===== config.mk =====
export PLATFORM = ihp-sg13g2
export DESIGN_NAME = wb_reg_bank_flat
export DESIGN_NICKNAME = d
export VERILOG_FILES = /design/src/rtl/wb_reg_bank_pkg.sv /design/src/rtl/wb_reg_bank_if.sv /design/src/rtl/wb_reg_bank_cell.sv /design/src/rtl/wb_reg_bank.sv /design/src/flat_wrapper.sv
export SDC_FILE = /design/constraint.sdc
export NUM_CORES = 1
export LEC_CHECK = 0
export ABC_AREA = 0
export BUFFER_PORTS_ARGS = -buffer_cell sg13g2_buf_4
export CAP_MARGIN = 10
export CORE_UTILIZATION = 35
export DETAILED_ROUTE_END_ITERATION = 8
export GPL_TIMING_DRIVEN = 0
export PLACE_DENSITY = 0.6
export SYNTH_ARGS = -nofsm -noshare
export SYNTH_HDL_FRONTEND = slang
export SYNTH_SLANG_ARGS = --single-unit
export TNS_END_PERCENT = 20

===== constraint.sdc =====
create_clock -name wb_clk_i -period 3.6 [get_ports wb_clk_i]
set_input_delay 0.9 -clock wb_clk_i [delete_from_list [all_inputs] [get_ports wb_clk_i]]
set_output_delay 0.9 -clock wb_clk_i [all_outputs]
set_load 0.03 [all_outputs]

===== src/rtl/wb_reg_bank_pkg.sv =====
// wb_reg_bank shared constants and helpers.
// Imported by the interface, the register cell and the top.
package wb_reg_bank_pkg;
  localparam int WB_ADDR_W = 32;
  localparam int WB_DATA_W = 32;
  localparam int WB_SEL_W  = 4;

  function automatic logic [WB_ADDR_W-1:0]
    status_offset(input int num_regs);
    return WB_ADDR_W'(4 * num_regs);
  endfunction

  function automatic logic [WB_DATA_W-1:0]
    byte_mask(input logic [WB_SEL_W-1:0] sel);
    logic [WB_DATA_W-1:0] m;
    m = '0;
    for (int b = 0; b < WB_SEL_W; b++) begin
      m[8*b +: 8] = {8{sel[b]}};
    end
    return m;
  endfunction
endpackage


===== src/rtl/wb_reg_bank_if.sv =====
// Wishbone slave bus bundle for wb_reg_bank.
// The master drives the request, the slave returns ack and data.
interface wb_reg_bank_if;
  import wb_reg_bank_pkg::*;

  logic                 wbs_stb_i;
  logic                 wbs_cyc_i;
  logic                 wbs_we_i;
  logic [WB_SEL_W-1:0]  wbs_sel_i;
  logic [WB_DATA_W-1:0] wbs_dat_i;
  logic [WB_ADDR_W-1:0] wbs_adr_i;
  logic                 wbs_ack_o;
  logic [WB_DATA_W-1:0] wbs_dat_o;

  modport master (
    output wbs_stb_i, wbs_cyc_i, wbs_we_i,
    output wbs_sel_i, wbs_dat_i, wbs_adr_i,
    input  wbs_ack_o, wbs_dat_o
  );

  modport slave (
    input  wbs_stb_i, wbs_cyc_i, wbs_we_i,
    input  wbs_sel_i, wbs_dat_i, wbs_adr_i,
    output wbs_ack_o, wbs_dat_o
  );
endinterface


===== src/rtl/wb_reg_bank_cell.sv =====
// One byte-maskable control register with a reset value.
// Bits with mask=1 take d when we is high.
module wb_reg_bank_cell #(
  parameter int             W       = 32,
  parameter logic [W-1:0]   RST_VAL = '0
) (
  input  logic         clk,
  input  logic         rst_n,
  input  logic         we,
  input  logic [W-1:0] mask,
  input  logic [W-1:0] d,
  output logic [W-1:0] q
);
  logic [W-1:0] q_d;
  logic [W-1:0] q_q;

  always_comb begin
    q_d = q_q;
    if (we) begin
      q_d = (q_q & ~mask) | (d & mask);
    end
  end

  always_ff @(posedge clk or negedge rst_n) begin
    if (!rst_n) begin
      q_q <= RST_VAL;
    end else begin
      q_q <= q_d;
    end
  end

  assign q = q_q;
endmodule


===== src/rtl/wb_reg_bank.sv =====
// Wishbone register bank: NUM_REGS R/W regs plus one status reg.
// Define WB_REG_BANK_STATUS_W1C_EN for a sticky write-1-to-clear status.
module wb_reg_bank
  import wb_reg_bank_pkg::*;
#(
  parameter logic [31:0]          BASE_ADDR   = 32'h3000_0000,
  parameter int                   NUM_REGS    = 4,
  parameter int                   REG_WIDTH   = 32,
  parameter logic [REG_WIDTH-1:0] RESET_VALUE = '0
) (
  input  logic                          wb_clk_i,
  input  logic                          wb_rst_ni,
  wb_reg_bank_if.slave                  wb,
  input  logic [REG_WIDTH-1:0]          status_i,
  output logic [NUM_REGS*REG_WIDTH-1:0] reg_q_o,
  output logic [NUM_REGS-1:0]           reg_wr_o
);
  localparam int IW = 5;
  localparam logic [WB_ADDR_W-1:0] WIN =
    WB_ADDR_W'(4 * (NUM_REGS + 1));

  logic [WB_ADDR_W-1:0] offset;
  logic [IW-1:0]        idx;
  logic                 hit;
  logic                 accept;
  logic                 wr_en;
  logic                 is_status;
  logic [WB_DATA_W-1:0] mask_full;
  logic [REG_WIDTH-1:0] wmask;
  logic [REG_WIDTH-1:0] wdat;
  logic [REG_WIDTH-1:0] stat_val;
  logic [REG_WIDTH-1:0] regs [NUM_REGS];
  logic [WB_DATA_W-1:0] rd;

  logic                 ack_d, ack_q;
  logic [WB_DATA_W-1:0] dat_d, dat_q;
  logic [NUM_REGS-1:0]  wr_d, wr_q;

  assign offset    = wb.wbs_adr_i - BASE_ADDR;
  assign hit       = (wb.wbs_adr_i >= BASE_ADDR) && (offset < WIN);
  assign idx       = offset[2 +: IW];
  assign is_status =
    ({offset[WB_ADDR_W-1:2], 2'b00} == status_offset(NUM_REGS));
  assign accept    = wb.wbs_stb_i && wb.wbs_cyc_i && hit && !ack_q;
  assign wr_en     = accept && wb.wbs_we_i;
  assign mask_full = byte_mask(wb.wbs_sel_i);
  assign wmask     = mask_full[REG_WIDTH-1:0];
  assign wdat      = wb.wbs_dat_i[REG_WIDTH-1:0];

  for (genvar k = 0; k < NUM_REGS; k++) begin : g_reg
    wb_reg_bank_cell #(
      .W       (REG_WIDTH),
      .RST_VAL (RESET_VALUE)
    ) u_cell (
      .clk   (wb_clk_i),
      .rst_n (wb_rst_ni),
      .we    (wr_en && (idx == IW'(k))),
      .mask  (wmask),
      .d     (wdat),
      .q     (regs[k])
    );
    assign reg_q_o[k*REG_WIDTH +: REG_WIDTH] = regs[k];
  end

`ifdef WB_REG_BANK_STATUS_W1C_EN
  logic [REG_WIDTH-1:0] sticky_d, sticky_q;
  logic [REG_WIDTH-1:0] clr;

  // set is ORed in after the clear so a same-cycle set wins
  always_comb begin
    clr = '0;
    if (wr_en && is_status) begin
      clr = wdat & wmask;
    end
    sticky_d = (sticky_q & ~clr) | status_i;
  end

  always_ff @(posedge wb_clk_i or negedge wb_rst_ni) begin
    if (!wb_rst_ni) begin
      sticky_q <= '0;
    end else begin
      sticky_q <= sticky_d;
    end
  end

  assign stat_val = sticky_q;
`else
  assign stat_val = status_i;
`endif

  always_comb begin
    rd = '0;
    for (int k = 0; k < NUM_REGS; k++) begin
      if (idx == IW'(k)) begin
        rd[REG_WIDTH-1:0] = regs[k];
      end
    end
    if (is_status) begin
      rd[REG_WIDTH-1:0] = stat_val;
    end
  end

  always_comb begin
    ack_d = accept;
    dat_d = '0;
    wr_d  = '0;
    if (accept && !wb.wbs_we_i) begin
      dat_d = rd;
    end
    for (int k = 0; k < NUM_REGS; k++) begin
      wr_d[k] = wr_en && (idx == IW'(k));
    end
  end

  always_ff @(posedge wb_clk_i or negedge wb_rst_ni) begin
    if (!wb_rst_ni) begin
      ack_q <= 1'b0;
      dat_q <= '0;
      wr_q  <= '0;
    end else begin
      ack_q <= ack_d;
      dat_q <= dat_d;
      wr_q  <= wr_d;
    end
  end

  assign wb.wbs_ack_o = ack_q;
  assign wb.wbs_dat_o = dat_q;
  assign reg_wr_o     = wr_q;
endmodule


===== src/flat_wrapper.sv =====
// flat-port wrapper written by rule: the top's interface ports become plain ports
module wb_reg_bank_flat import wb_reg_bank_pkg::*;
#(
  parameter logic [31:0]          BASE_ADDR   = 32'h3000_0000,
  parameter int                   NUM_REGS    = 4,
  parameter int                   REG_WIDTH   = 32,
  parameter logic [REG_WIDTH-1:0] RESET_VALUE = '0
)
  (wb_clk_i, wb_rst_ni, status_i, reg_q_o, reg_wr_o, wb_wbs_stb_i, wb_wbs_cyc_i, wb_wbs_we_i, wb_wbs_sel_i, wb_wbs_dat_i, wb_wbs_adr_i, wb_wbs_ack_o, wb_wbs_dat_o);
  wb_reg_bank_if wb_i ();
  input  logic wb_clk_i;
  input  logic wb_rst_ni;
  input  logic [REG_WIDTH-1:0] status_i;
  output logic [NUM_REGS*REG_WIDTH-1:0] reg_q_o;
  output logic [NUM_REGS-1:0] reg_wr_o;
  input wire logic [$bits(wb_i.wbs_stb_i)-1:0] wb_wbs_stb_i;
  input wire logic [$bits(wb_i.wbs_cyc_i)-1:0] wb_wbs_cyc_i;
  input wire logic [$bits(wb_i.wbs_we_i)-1:0] wb_wbs_we_i;
  input wire logic [$bits(wb_i.wbs_sel_i)-1:0] wb_wbs_sel_i;
  input wire logic [$bits(wb_i.wbs_dat_i)-1:0] wb_wbs_dat_i;
  input wire logic [$bits(wb_i.wbs_adr_i)-1:0] wb_wbs_adr_i;
  output wire logic [$bits(wb_i.wbs_ack_o)-1:0] wb_wbs_ack_o;
  output wire logic [$bits(wb_i.wbs_dat_o)-1:0] wb_wbs_dat_o;
  assign wb_i.wbs_stb_i = wb_wbs_stb_i;
  assign wb_i.wbs_cyc_i = wb_wbs_cyc_i;
  assign wb_i.wbs_we_i = wb_wbs_we_i;
  assign wb_i.wbs_sel_i = wb_wbs_sel_i;
  assign wb_i.wbs_dat_i = wb_wbs_dat_i;
  assign wb_i.wbs_adr_i = wb_wbs_adr_i;
  assign wb_wbs_ack_o = wb_i.wbs_ack_o;
  assign wb_wbs_dat_o = wb_i.wbs_dat_o;
  wb_reg_bank #(.BASE_ADDR(BASE_ADDR), .NUM_REGS(NUM_REGS), .REG_WIDTH(REG_WIDTH), .RESET_VALUE(RESET_VALUE)) u_core (.wb_clk_i(wb_clk_i), .wb_rst_ni(wb_rst_ni), .wb(wb_i), .status_i(status_i), .reg_q_o(reg_q_o), .reg_wr_o(reg_wr_o));
endmodule

; ---- Word level (Yosys, flattened, before mapping)
; Index checks and enable logic that the tools add are counted.
[totals]
register_bits = 165
latchBits = 0
mem_bits_rw = 0
rom_bits = 0
input_bits = 105
out_inout_bits = 165
elab_cells = 43
memories = 0
[classes]
n_addsub = 1
n_mul = 0
div = 0
magnitude_cmp = 2
n_eq_ne = 4
shifts = 0
n_mux = 6
n_bitwise = 10
reduce_logical = 13
[ops]
columns = cell, count
row1 = $mux W32, 6
row2 = $and A32 B32 Y32, 5
row3 = $or A32 B32 Y32, 4
row4 = $ge A32 B30 Y1 const B, 1
row5 = $lt A32 B5 Y1 const B, 1
row6 = $not A32 Y32, 1
row7 = $sub A32 B30 Y32 const B, 1
row8 = $eq A30 B3 Y1 const B, 1
row9 = $eq A5 B2 Y1 const B, 2
row10 = $logic_and A1 B1 Y1, 10
row11 = $eq A5 B1 Y1 const B, 1
row12 = $logic_not A5 Y1, 1
row13 = $logic_not A1 Y1, 2

; ---- Longest topological paths before layout
; Gate-level depths: netlist of the first run.
[logic_depth]
word_depth = 8
ltp_mapped = 8
depth_no_buf = 5

; ---- Hierarchy
; From an unflattened synthesis of the first run, not the netlist that was laid out.
[unflattened]
hier_cells = 578
hier_area_um2 = 14969.4
[by_module_without_submodules]
columns = module, n_inst, cells_each, area_each_um2, seq_area_each_um2
row1 = wb_reg_bank_cell, 4, 100, 2670.8, 1567.6
row2 = wb_reg_bank, 1, 178, 4286.2, 1812.6

; ---- Worst setup path before layout of the first run
; Ideal clock, no wire load.
[synth_timing]
kind = input -> register
startpoint = input wb_wbs_adr_i[19]
endpoint = register u_core.g_reg[0].u_cell.q_q[16]
setup_ns = 0.120
arrival_time_ns = 1.879
t_required_ns = 3.480
path_slack_ns = 1.601
path_stages = 6
path_buffers = 1
path_cell_list = nor4_2 nand4_1 nor4_2 nand2_2 buf_8 mux2_1
[synth_between]
elab_chain_cells = 7
elab_cells_between_ends = 8
cone_classes = add/sub: 1 / order compare: 2 / reduce/logical: 5
[synth_rtl]
columns = item, line
row1 = start: declaration, flat_wrapper.sv:21  ; input wire logic [$bits(wb_i.wbs_adr_i)-1:0] wb_wbs_adr_i;
row2 = $sub A32 B30 Y32, wb_reg_bank.sv:39  ; assign offset = wb.wbs_adr_i - BASE_ADDR;
row3 = $lt A32 B5 Y1, wb_reg_bank.sv:40  ; assign hit = (wb.wbs_adr_i >= BASE_ADDR) && (offset < WIN);
row4 = $logic_and A1 B1 Y1 *, wb_reg_bank.sv:40
row5 = $logic_and A1 B1 Y1 * (2 in series), wb_reg_bank.sv:44  ; assign accept = wb.wbs_stb_i && wb.wbs_cyc_i && hit && !ack_q;
row6 = $logic_and A1 B1 Y1 *, wb_reg_bank.sv:45  ; assign wr_en = accept && wb.wbs_we_i;
row7 = $logic_and A1 B1 Y1 *, wb_reg_bank.sv:57  ; .we (wr_en && (idx == IW'(k))),
row8 = end signal: assignment, wb_reg_bank_cell.sv:28  ; q_q <= q_d;
row9 = end: declaration, wb_reg_bank_cell.sv:15  ; logic [W-1:0] q_q;
; Mark *: on every way between the ends. The rest lies on a longest branch, timed or not.
; A chain may end at the register's enable or synchronous reset.

; ---- Worst setup path after layout of the first run
[layout_timing]
startpoint = input wb_wbs_adr_i[2]
endpoint = register u_core.dat_q[6], in the netlist u_core.wb.wbs_dat_o[6]
[layout_between]
elab_chain_cells = 8
elab_cells_between_ends = 18
cone_classes = add/sub: 1 / order compare: 2 / eq/ne: 4 / mux: 6 / reduce/logical: 5
[layout_rtl]
columns = item, line
row1 = "parallel branches: the longest is 7 deep, another holds $sub A32 B30 Y32", -
row2 = $mux W32 *, wb_reg_bank.sv:107  ; if (accept && !wb.wbs_we_i) begin
row3 = via u_core.dat_d[6], wb_reg_bank.sv:36  ; logic [WB_DATA_W-1:0] dat_d, dat_q;
row4 = end signal: assignment, wb_reg_bank.sv:122  ; dat_q <= dat_d;
row5 = end: declaration, wb_reg_bank.sv:36
; Mark *: on every way through the listed nets, which the timed path passes.

==> flow_results.org, run 1 <==
** STA
- Final hold violation count :: 0
- Transition time of the tightest slew-check pin :: 0.552 ns
- The number of max-fanout violations in the final report is 1.
- Final TNS setup :: 0 ns
- Crit share post-route :: 63.1%
- Final min period :: 2.27 ns
- Final Setup Violations :: 0
- Derived from the worst setup path, the maximum achievable clock frequency is 440 MHz.
- In this run the tightest slew margin relative to its limit is 78.0%.
- Count of pins over their slew limit :: 0
- RSZ-0062 raised after global routing :: no
- Clock skew :: 0.0165 ns

** Yosys
- Number of register bits inferred by synthesis :: 165
- Top cells by area in the synthesized netlist :: dfrbpq_1 (61%), mux2_1 (17%), mux4_1 (9.2%)
- The mapped netlist covers 13,300 sq um.
- Post-Synthesis Cells :: 488
- Part of the Yosys area used for sequential elements :: 60.9%
- Dominant register cell in the synthesized netlist :: dfrbpq_1
- Synthesis instantiated 26 different standard cells from the library.
- Fraction of post-synthesis cell area in the top cell type by area :: 60.9%
- Library cell occupying the most area in the post-synthesis netlist :: dfrbpq_1
- For this run, the number of Yosys warnings is 1.
- Top post-synthesis cells by count :: dfrbpq_1 (165), mux2_1 (128), nor2_1 (38)
- Yosys instantiated no cell more often than dfrbpq_1.
- Number of nets in the synthesized netlist :: 593
- Syn avg cell area :: 27.2 sq um

** Cells and area
- Of the cells placed in the final design, the portion with a size suffix greater than 1 is 40.9%.
- Relative to the synthesized area, the layout overhead comes to 43.2%.
- Antenna diode count :: 0
- # nets final :: 957

** Clocking
- Root cell of the clock tree :: buf_8
- Number of H-tree branching levels :: 5
- Quantity of hold-fixing buffers added after cts :: 0
- Total number of clock tree sinks :: 165
- Gates resized during post-CTS repair numbered 0.
- Clock latency on the worst-skew pair, taken at its later pin, is 0.38 ns.
- Buffers added to address setup during post-CTS repair amount to 0.
- Clock-pin slew was measured on the worst setup and hold paths at 0.03 ns.
- Number of buffers between clock root and the deepest sink :: 3
- Clock tree synthesis inserted a total of 49 buffers.
- TritonCTS built the clock tree.

** Run
- Across the run, the number of max-cap violations was 0.

** Critical path
- Required @ worst endpoint :: 3.84 ns
- Cells traversed along the worst timing path :: buf_4 -> buf_2 -> buf_1 -> buf_1 -> buf_1 -> mux4_1 -> a22oi_1 -> nor2_1
- Worst Path Arrival :: 2.51 ns
- Worst r2r dst :: u_core.g_reg[3].u_cell.q[27]
- STA classifies the critical path endpoint as a register.
- The worst register-to-register path has a depth of 6.
- Critical R2R Launch :: u_core.wb.wbs_ack_o
- By instance count, the cell type seen most on the critical path is buf_1.
- Delay contributed by the slowest stage of the critical path :: 0.44 ns
- CP Launch Type :: primary input
- The critical path is of the in2reg type.
- Worst-case register-to-register setup slack :: 1.99 ns
- Largest driver fanout on the critical path :: 8
- The slowest stage of the critical path belongs to the cell buf_1.

** Pwr
- Total power for the finished layout comes to 4.59 mW.
- Power spread over the standard cell area amounts to 241 nW/um^2.
- The worst-case IR drop observed on VDD is 4.44 mV.
- P_leak :: 1330 nW

** Hold path
- Hold Crit Depth :: 1
- Tightest Hold Check Type :: reg2reg
- The worst hold path terminates at u_core.g_reg[3].u_cell.q[11].
- In this run the most critical hold path is launched from u_core.g_reg[3].u_cell.q[11].

** Run status
- Violations in the final reports :: fanout limit
- Outcome :: finished, violations left

** GRT
- The first global-routing pass estimated 53.3 mm of wire.
- Number of antenna violations at the first check in global routing :: 0
- Maximum number of pins on one net before global-route repair :: 17
- Number of global-route vias before repair :: 6,082
- Summed over all layers, the global routing overflow is 0.
- Global routing used 9.37% of the available tracks.

** Drt
- For this block, the via count after detailed routing is 5,270.
- In the final routing, the length of wire on Metal2 measures 19.8 mm.
- DR WL/cell :: 43.6 microns
- In this run the remaining antenna-violating nets after routing total 0.
- For this run, design rule violations remaining after detail routing come to 0.
- First-pass DRT Iterations :: 4
- For this block, the routed nets add up to 37.3 mm of wire.
- Summed over all nets, wire length on Metal3 after detailed routing comes to 17.4 mm.
- Violation count after the first detailed-route iteration :: 188
- Vias per cell :: 6.16
- Metal4 Wirelength :: 177 microns

** Placed design
- The count of buffers added on input and output ports is 267.
- Routability-driven placement finished with a final weighted congestion of 0.597.
- DP Wirelength :: 29.8 mm

** Floorplan
- Number of ports placed on the die boundary :: 270
- Placeable Area :: 37,500 sq um
- The design received a total of 0 well taps at floorplan.
- The die is 230 microns wide.
- Number of cell rows :: 51
- Height of the die :: 230 microns
- The initial utilization of the core area, before any placement, comes to 35.4%.
- Total die area :: 52,800 sq um
## where the power goes
part	internal [mW]	switching (mW)
clock	1.32	0.605
sequential	2.48	0.000000000830
combinational	0.0994	0.0770
total	3.90	0.682
## area by class of cell
| type | count | area, sq um |
|---|---|---|
| Fill cell | 2017 | 18500 |
| Clock inverter | 5 | 27.2 |
| Timing Repair Buffer | 313 | 4210 |
| Sequential cell | 165 | 8080 |
| Multi-Input combinational cell | 284 | 4770 |
| Inverter | 3 | 16.3 |
| Buffer | 36 | 406 |
| Clock buffer | 49 | 1500 |
## placed cells by master (no fill, tap or decap), types with 2 or more instances in the layout
cell type / n
nand2_2: 4
and3_1: 2
nand2_1: 18
inv_1: 8
buf_8: 35
buf_1: 60
nand4_1: 4
nor4_1: 2
mux2_1: 128
nor2b_1: 3
dfrbpq_1: 165
buf_4: 281
nor3_1: 5
buf_16: 16
a22oi_1: 32
nor2_1: 38
mux4_1: 32
nor4_2: 8
buf_2: 6
## stage by stage
| step | area [sq um] | setup slack, ns | utilization (%) | hold WS [ns] | instances |
|---|---|---|---|---|---|
| 2_1_floorplan | 13300 | 1.60 | - | 0.403 | 488 |
| 4_1_cts | 19000 | 1.28 | 50.7 | 0.334 | 855 |
| 3_5_place_dp | 17500 | 0.908 | 46.7 | 0.325 | 801 |
| 6_report | 19000 | 1.33 | 50.7 | 0.332 | 855 |
| 3_3_place_gp | 17100 | 1.19 | 45.8 | 0.323 | 755 |
| 5_1_grt | 19000 | 1.20 | 50.7 | 0.345 | 855 |
## worst max-delay path, delay by kind of cell
family | cells | cell delay, ns
AO/OA/AOI/OAI | 1 | 0.09
buffers and inverters | 5 | 1.10
multiplexers | 1 | 0.35
AND/OR/NAND/NOR | 1 | 0.05
## cells by family after synthesis
| group | Yosys count | synth area share (%) |
|---|---|---|
| flops | 165 | 60.9 |
| mux | 160 | 26.7 |
| simple gates | 90 | 6.45 |
| buf+inv | 39 | 3.19 |
| compound gates | 34 | 2.78 |
## state kept, by name, summed over array words and instances, names as in the netlist
name                 flops
u_core.wb.wbs_ack_o      1
u_core.reg_wr_o          4
u_core.g.u_cell.q      128
u_core.wb.wbs_dat_o     32
## worst max-delay path by stage
| stage | start | to | slack, ns | depth (start not counted) |
|---|---|---|---|---|
| 2_1_floorplan | wb_wbs_adr_i[19] | u_core.g_reg[0].u_cell.q[16] | 1.60 | 6 |
| 3_3_place_gp | wb_wbs_adr_i[2] | u_core.wb.wbs_dat_o[1] | 1.19 | 6 |
| 3_5_place_dp | wb_wbs_adr_i[2] | u_core.wb.wbs_dat_o[6] | 0.91 | 8 |
| 4_1_cts | wb_wbs_adr_i[2] | u_core.wb.wbs_dat_o[6] | 1.28 | 8 |
| 5_1_grt | wb_wbs_adr_i[2] | u_core.wb.wbs_dat_o[6] | 1.20 | 8 |
| 6_report | wb_wbs_adr_i[2] | u_core.wb.wbs_dat_o[6] | 1.33 | 8 |
## per-layer routing
metal   vias up  GRT usage [%]  share of wire [%]
Metal1     2714              -                  -
Metal2     2511           22.4                 53
Metal3       43           15.7                 47
Metal4        2              0               0.47
Metal5        -              0              0.011
Power figures use the tool's default switching activity.
==> inputs of run 2 (changes only) <==
--- a/config.mk
+++ b/config.mk
@@ -5,13 +5,13 @@
 export SDC_FILE = /design/constraint.sdc
 export NUM_CORES = 1
 export LEC_CHECK = 0
-export ABC_AREA = 0
+export ABC_AREA = 1
 export BUFFER_PORTS_ARGS = -buffer_cell sg13g2_buf_4
 export CAP_MARGIN = 10
 export CORE_UTILIZATION = 35
 export DETAILED_ROUTE_END_ITERATION = 8
 export GPL_TIMING_DRIVEN = 0
-export PLACE_DENSITY = 0.6
+export PLACE_DENSITY = 0.59
 export SYNTH_ARGS = -nofsm -noshare
 export SYNTH_HDL_FRONTEND = slang
 export SYNTH_SLANG_ARGS = --single-unit
==> constraint.sdc (replaced) <==
create_clock -name wb_clk_i -period 2.29 [get_ports wb_clk_i]
set_input_delay 0.5725 -clock wb_clk_i [delete_from_list [all_inputs] [get_ports wb_clk_i]]
set_output_delay 0.5725 -clock wb_clk_i [all_outputs]
set_load 0.03 [all_outputs]
==> run 2 against run 1 <==
  * The run still ends with fanout limit unresolved
  * Die area rose by 12%
  * Sequential share of layout area fell by 4.5 points
  * First-iteration DRC count rose to 2.6 times the previous value
  * Critical path depth rose by 5
  * Cell count rose by 51%
  * Clock skew fell by 0.012 ns
  * Hold slack got worse by 0.030 ns
  * Clock power rose by 59%
  * Core utilization fell by 0.64 points
  * Count of clock-buffer cells in the layout did not move
  * Routed wire length rose by 44%
==> flow_results.org, run 2 <==
** Critical path
- Among cell families on the critical path, the largest total delay comes from buffers and inverters.
- Critical R2R Launch :: u_core.wb.wbs_ack_o
- The number of buffers and inverters on the critical path is 6.
- Measured in cells, the most critical reg-to-reg path has a length of 11.
- Worst Path Arrival :: 2.18 ns
- STA classifies the critical path endpoint as a register.
- The worst register-to-register path ends at u_core.g_reg[3].u_cell.q[27].
- Largest driver fanout on the critical path :: 8
- Delay contributed by the slowest stage of the critical path :: 0.26 ns
- By startpoint and endpoint, the worst setup path is classified as in2reg.
- Worst-case register-to-register setup slack :: 0.49 ns
- STA classifies the critical path startpoint as a primary input.
- Worst-path cell with the longest stage delay :: buf_1
- STA puts the critical path data required time at 2.54 ns.
- Cells traversed along the worst timing path :: buf_4 -> nor2_2 -> nand2_1 -> nor2_1 -> nand2_2 -> nor3_2 -> buf_8 -> buf_16 -> buf_1 -> buf_8 -> buf_1 -> nand4_1 -> nand2_1

** Run status
- The flow ran to the end, but the final reports show violations.
- The final reports fail on fanout limit.

** Yosys
- After synthesis, the largest area contributor takes up 53.2% of total cell area.
- For this run, the number of Yosys warnings is 1.
- Each instance of the synthesized netlist takes up on average 17.4 sq um.
- By count the netlist is led by nand2_1 (180), dfrbpq_1 (165), nand4_1 (128).
- Number of nets in the synthesized netlist :: 980
- Number of distinct library cell variants in the gate-level netlist after synthesis :: 24
- Number of register bits inferred by synthesis :: 165
- Part of the Yosys area used for sequential elements :: 53.2%
- Dominant register cell in the synthesized netlist :: dfrbpq_1
- Total standard cell area after synthesis :: 15,200 sq um
- Library cell occupying the most area in the post-synthesis netlist :: dfrbpq_1
- In the synthesized netlist, the number of instances is 875.
- Among all cell types in the netlist, the one instantiated most often is nand2_1.
- Top cells by area in the synthesized netlist :: dfrbpq_1 (53%), nand4_1 (9.2%), nand2_1 (8.6%)

** STA
- Post-route worst setup slack :: 0.366 ns
- Derived from the worst setup path, the maximum achievable clock frequency is 520 MHz.
- Transition time of the tightest slew-check pin :: 0.512 ns
- Between clock sinks in the finished design, the worst skew comes to 0.00483 ns.
- Dividing the final minimum period by the clock period gives 84.0%.
- Final min period :: 1.92 ns
- Setup repair after global routing left no endpoint under its margin.
- The worst pin sits at a relative slew slack of 79.6%.
- Setup violations remaining at the end of the flow were counted as 0.
- Final hold violation count :: 0
- Number of max-fanout violations in the final report :: 1
- Count of pins over their slew limit :: 0

** Cells and area
- Once layout is complete, the cells apart from fillers number 1,290.
- After routing the design area is 21,300 sq um.
- Leaving out fill and tap cells, the most frequent cell in the layout is buf_4.
- The post-route netlist has 38.1% of its cells at a drive strength greater than 1.
- Area added between synthesis and finish :: 39.9%
- 0 antenna diodes ended up in the layout.
- # nets final :: 1,392
- The register with the most flip-flops in the layout has 128 of them.
- The library cells used most frequently in the layout, excluding fill and tap cells, are buf_4 (286), nand2_1 (180), dfrbpq_1 (165).
- Util after Layout :: 50.1%

** Clocking
- Once the clock tree was built, the setup fixing pass inserted 0 buffers.
- After clock tree synthesis, the clock-pin slew on the worst setup and hold paths is 0.03 ns.
- Clock tree synthesis selected as its root buffer the cell buf_8.
- In this run, CTS created clock tree buffers numbering 49.
- Number of H-tree branching levels :: 5
- Number of buffers between clock root and the deepest sink :: 3
- TritonCTS built the clock tree.
- At the later pin of the worst-skew pair, clock insertion delay measures 0.37 ns.
- The clock drives 165 sinks.
- Post-cts resize count :: 0
- Quantity of hold-fixing buffers added after cts :: 0

** Hold path
- In this run the most critical hold path is launched from u_core.g_reg[2].u_cell.q[14].
- Endpoint of the worst hold-timing path :: u_core.g_reg[2].u_cell.q[14]
- The tightest min-delay check is of the reg2reg type.
- Along the worst hold path, the cell count comes to 2.

** Floorplan
- Total die area :: 59,200 sq um
- Tap insertion was completed with 0 tapcells.
- In this run the horizontal extent of the chip is 243 microns.
- Placeable Area :: 42,400 sq um
- Row generation in the floorplan step produced 54 rows.
- Initial cell density of the core :: 35.8%
- The floorplan step set the die height to 243 microns.
- Number of ports placed on the die boundary :: 270

** Pwr
- Internal power :: 6.09 mW
- P_sw :: 1.14 mW
- For this design the ratio of total power to cell area is 340 nW/um^2.
- Switching Share :: 15.8%
- Sequential fraction of design power :: 53.9%
- Comb power frac :: 3.6%
- The analysis attributes to cell leakage a power of 1480 nW.
- Power, Total :: 7.23 mW
- VDD sags by at most 9.26 mV.
- The share of total power dissipated in the clock network is 42.5%.

** Placed design
- DP Wirelength :: 42.6 mm
- Instance area at placement :: 19,700 sq um
- Number of cells after detailed placement :: 1,236
- Routability-driven placement finished with a final weighted congestion of 0.520.
- Post-Place Setup Slack :: -0.0228 ns
- Count of port buffers added during placement :: 263

** Drt
- Violation count after the first detailed-route iteration :: 489
- For this run, the detailed router's first-pass iteration total came to 4.
- Total number of vias :: 8,265
- Wires add up to 53.6 mm.
- DR WL/cell :: 41.6 microns
- After detailed routing, the number of remaining DRC violations is 0.
- Vias per cell :: 6.41
- Once detail routing completed, the nets flagged for antenna violations numbered 0.

** GRT
- Entering global routing, the biggest net connects 17 pins.
- The first global-routing pass estimated 75.4 mm of wire.
- GRT Total Usage :: 11.9%
- Remaining Overflow, GRT :: 0
- Number of global-route vias before repair :: 8,651
- The number of antenna violations at the first check in global routing was 0.

** Run
- Number of maximum-capacitance violations :: 0
-- run 2: area by class of cell --
class                   instances  area, sq um
clock inverters                 5         27.2
fillers                      2492        21200
flip-flops and latches        165         8080
clock buffers                  49         1500
multi-input cells             612         5780
repair buffers                361         4530
inverters                      11         68.9
plain buffers                  87         1270
-- run 2: worst max-delay path by stage --
stage,to,depth (start not counted),slack (ns),start
after global placement,u_core.g_reg[3].u_cell.q[0],1,0.29,wb_rst_ni
after floorplan,u_core.g_reg[0].u_cell.q[13],11,0.79,wb_wbs_adr_i[20]
after detailed placement,u_core.g_reg[3].u_cell.q[27],13,-0.02,wb_wbs_adr_i[7]
after global routing,u_core.g_reg[3].u_cell.q[26],11,0.21,wb_wbs_adr_i[3]
after CTS,u_core.g_reg[3].u_cell.q[20],13,0.36,wb_wbs_adr_i[7]
final,u_core.g_reg[3].u_cell.q[27],13,0.37,wb_wbs_adr_i[7]
-- run 2: cell families after synthesis --
logic type	synth area share, %
AO/OA/AOI/OAI	6.49
buffers and inverters	8.79
AND/OR/NAND/NOR	31.5
flip-flops	53.2
-- run 2: power groups by stage --
stage	clock network [mW]	logic, mW	registers [mW]
6_report	3.07	0.260	3.90
3_5_place_dp	0	0.258	3.93
2_1_floorplan	0	0.0513	3.94
5_1_grt	3.21	0.278	3.90
4_1_cts	3.08	0.259	3.90
3_3_place_gp	0	0.229	3.94
-- run 2: worst reg2reg max path: stages (launching register included) --
cell and delay [ns]:
dfrbpq_1 0.18, nand3b_1 0.11, a21oi_1 0.09, nand2_2 0.07
nor3_2 0.13, buf_8 0.13, buf_16 0.08, buf_1 0.26
buf_8 0.16, buf_1 0.23, nand4_1 0.17, nand2_1 0.06
-- run 2: stage by stage --
stage | hold WS [ns] | TNS (ns)
final | 0.302 | 0
after global routing | 0.312 | 0
after CTS | 0.302 | 0
after detailed placement | 0.293 | -0.0948
after global placement | 0.290 | 0
after floorplan | 0.361 | 0
-- run 2: routing by layer --
layer | part of all wire [%] | wire length [microns] | track usage [%] | up-vias
Metal5 | 0.073 | 39 | 0 | -
Metal2 | 50 | 26900 | 28.9 | 3942
Metal4 | 4.0 | 2170 | 0.339 | 5
Metal1 | - | - | - | 4031
Metal3 | 46 | 24500 | 19.2 | 287
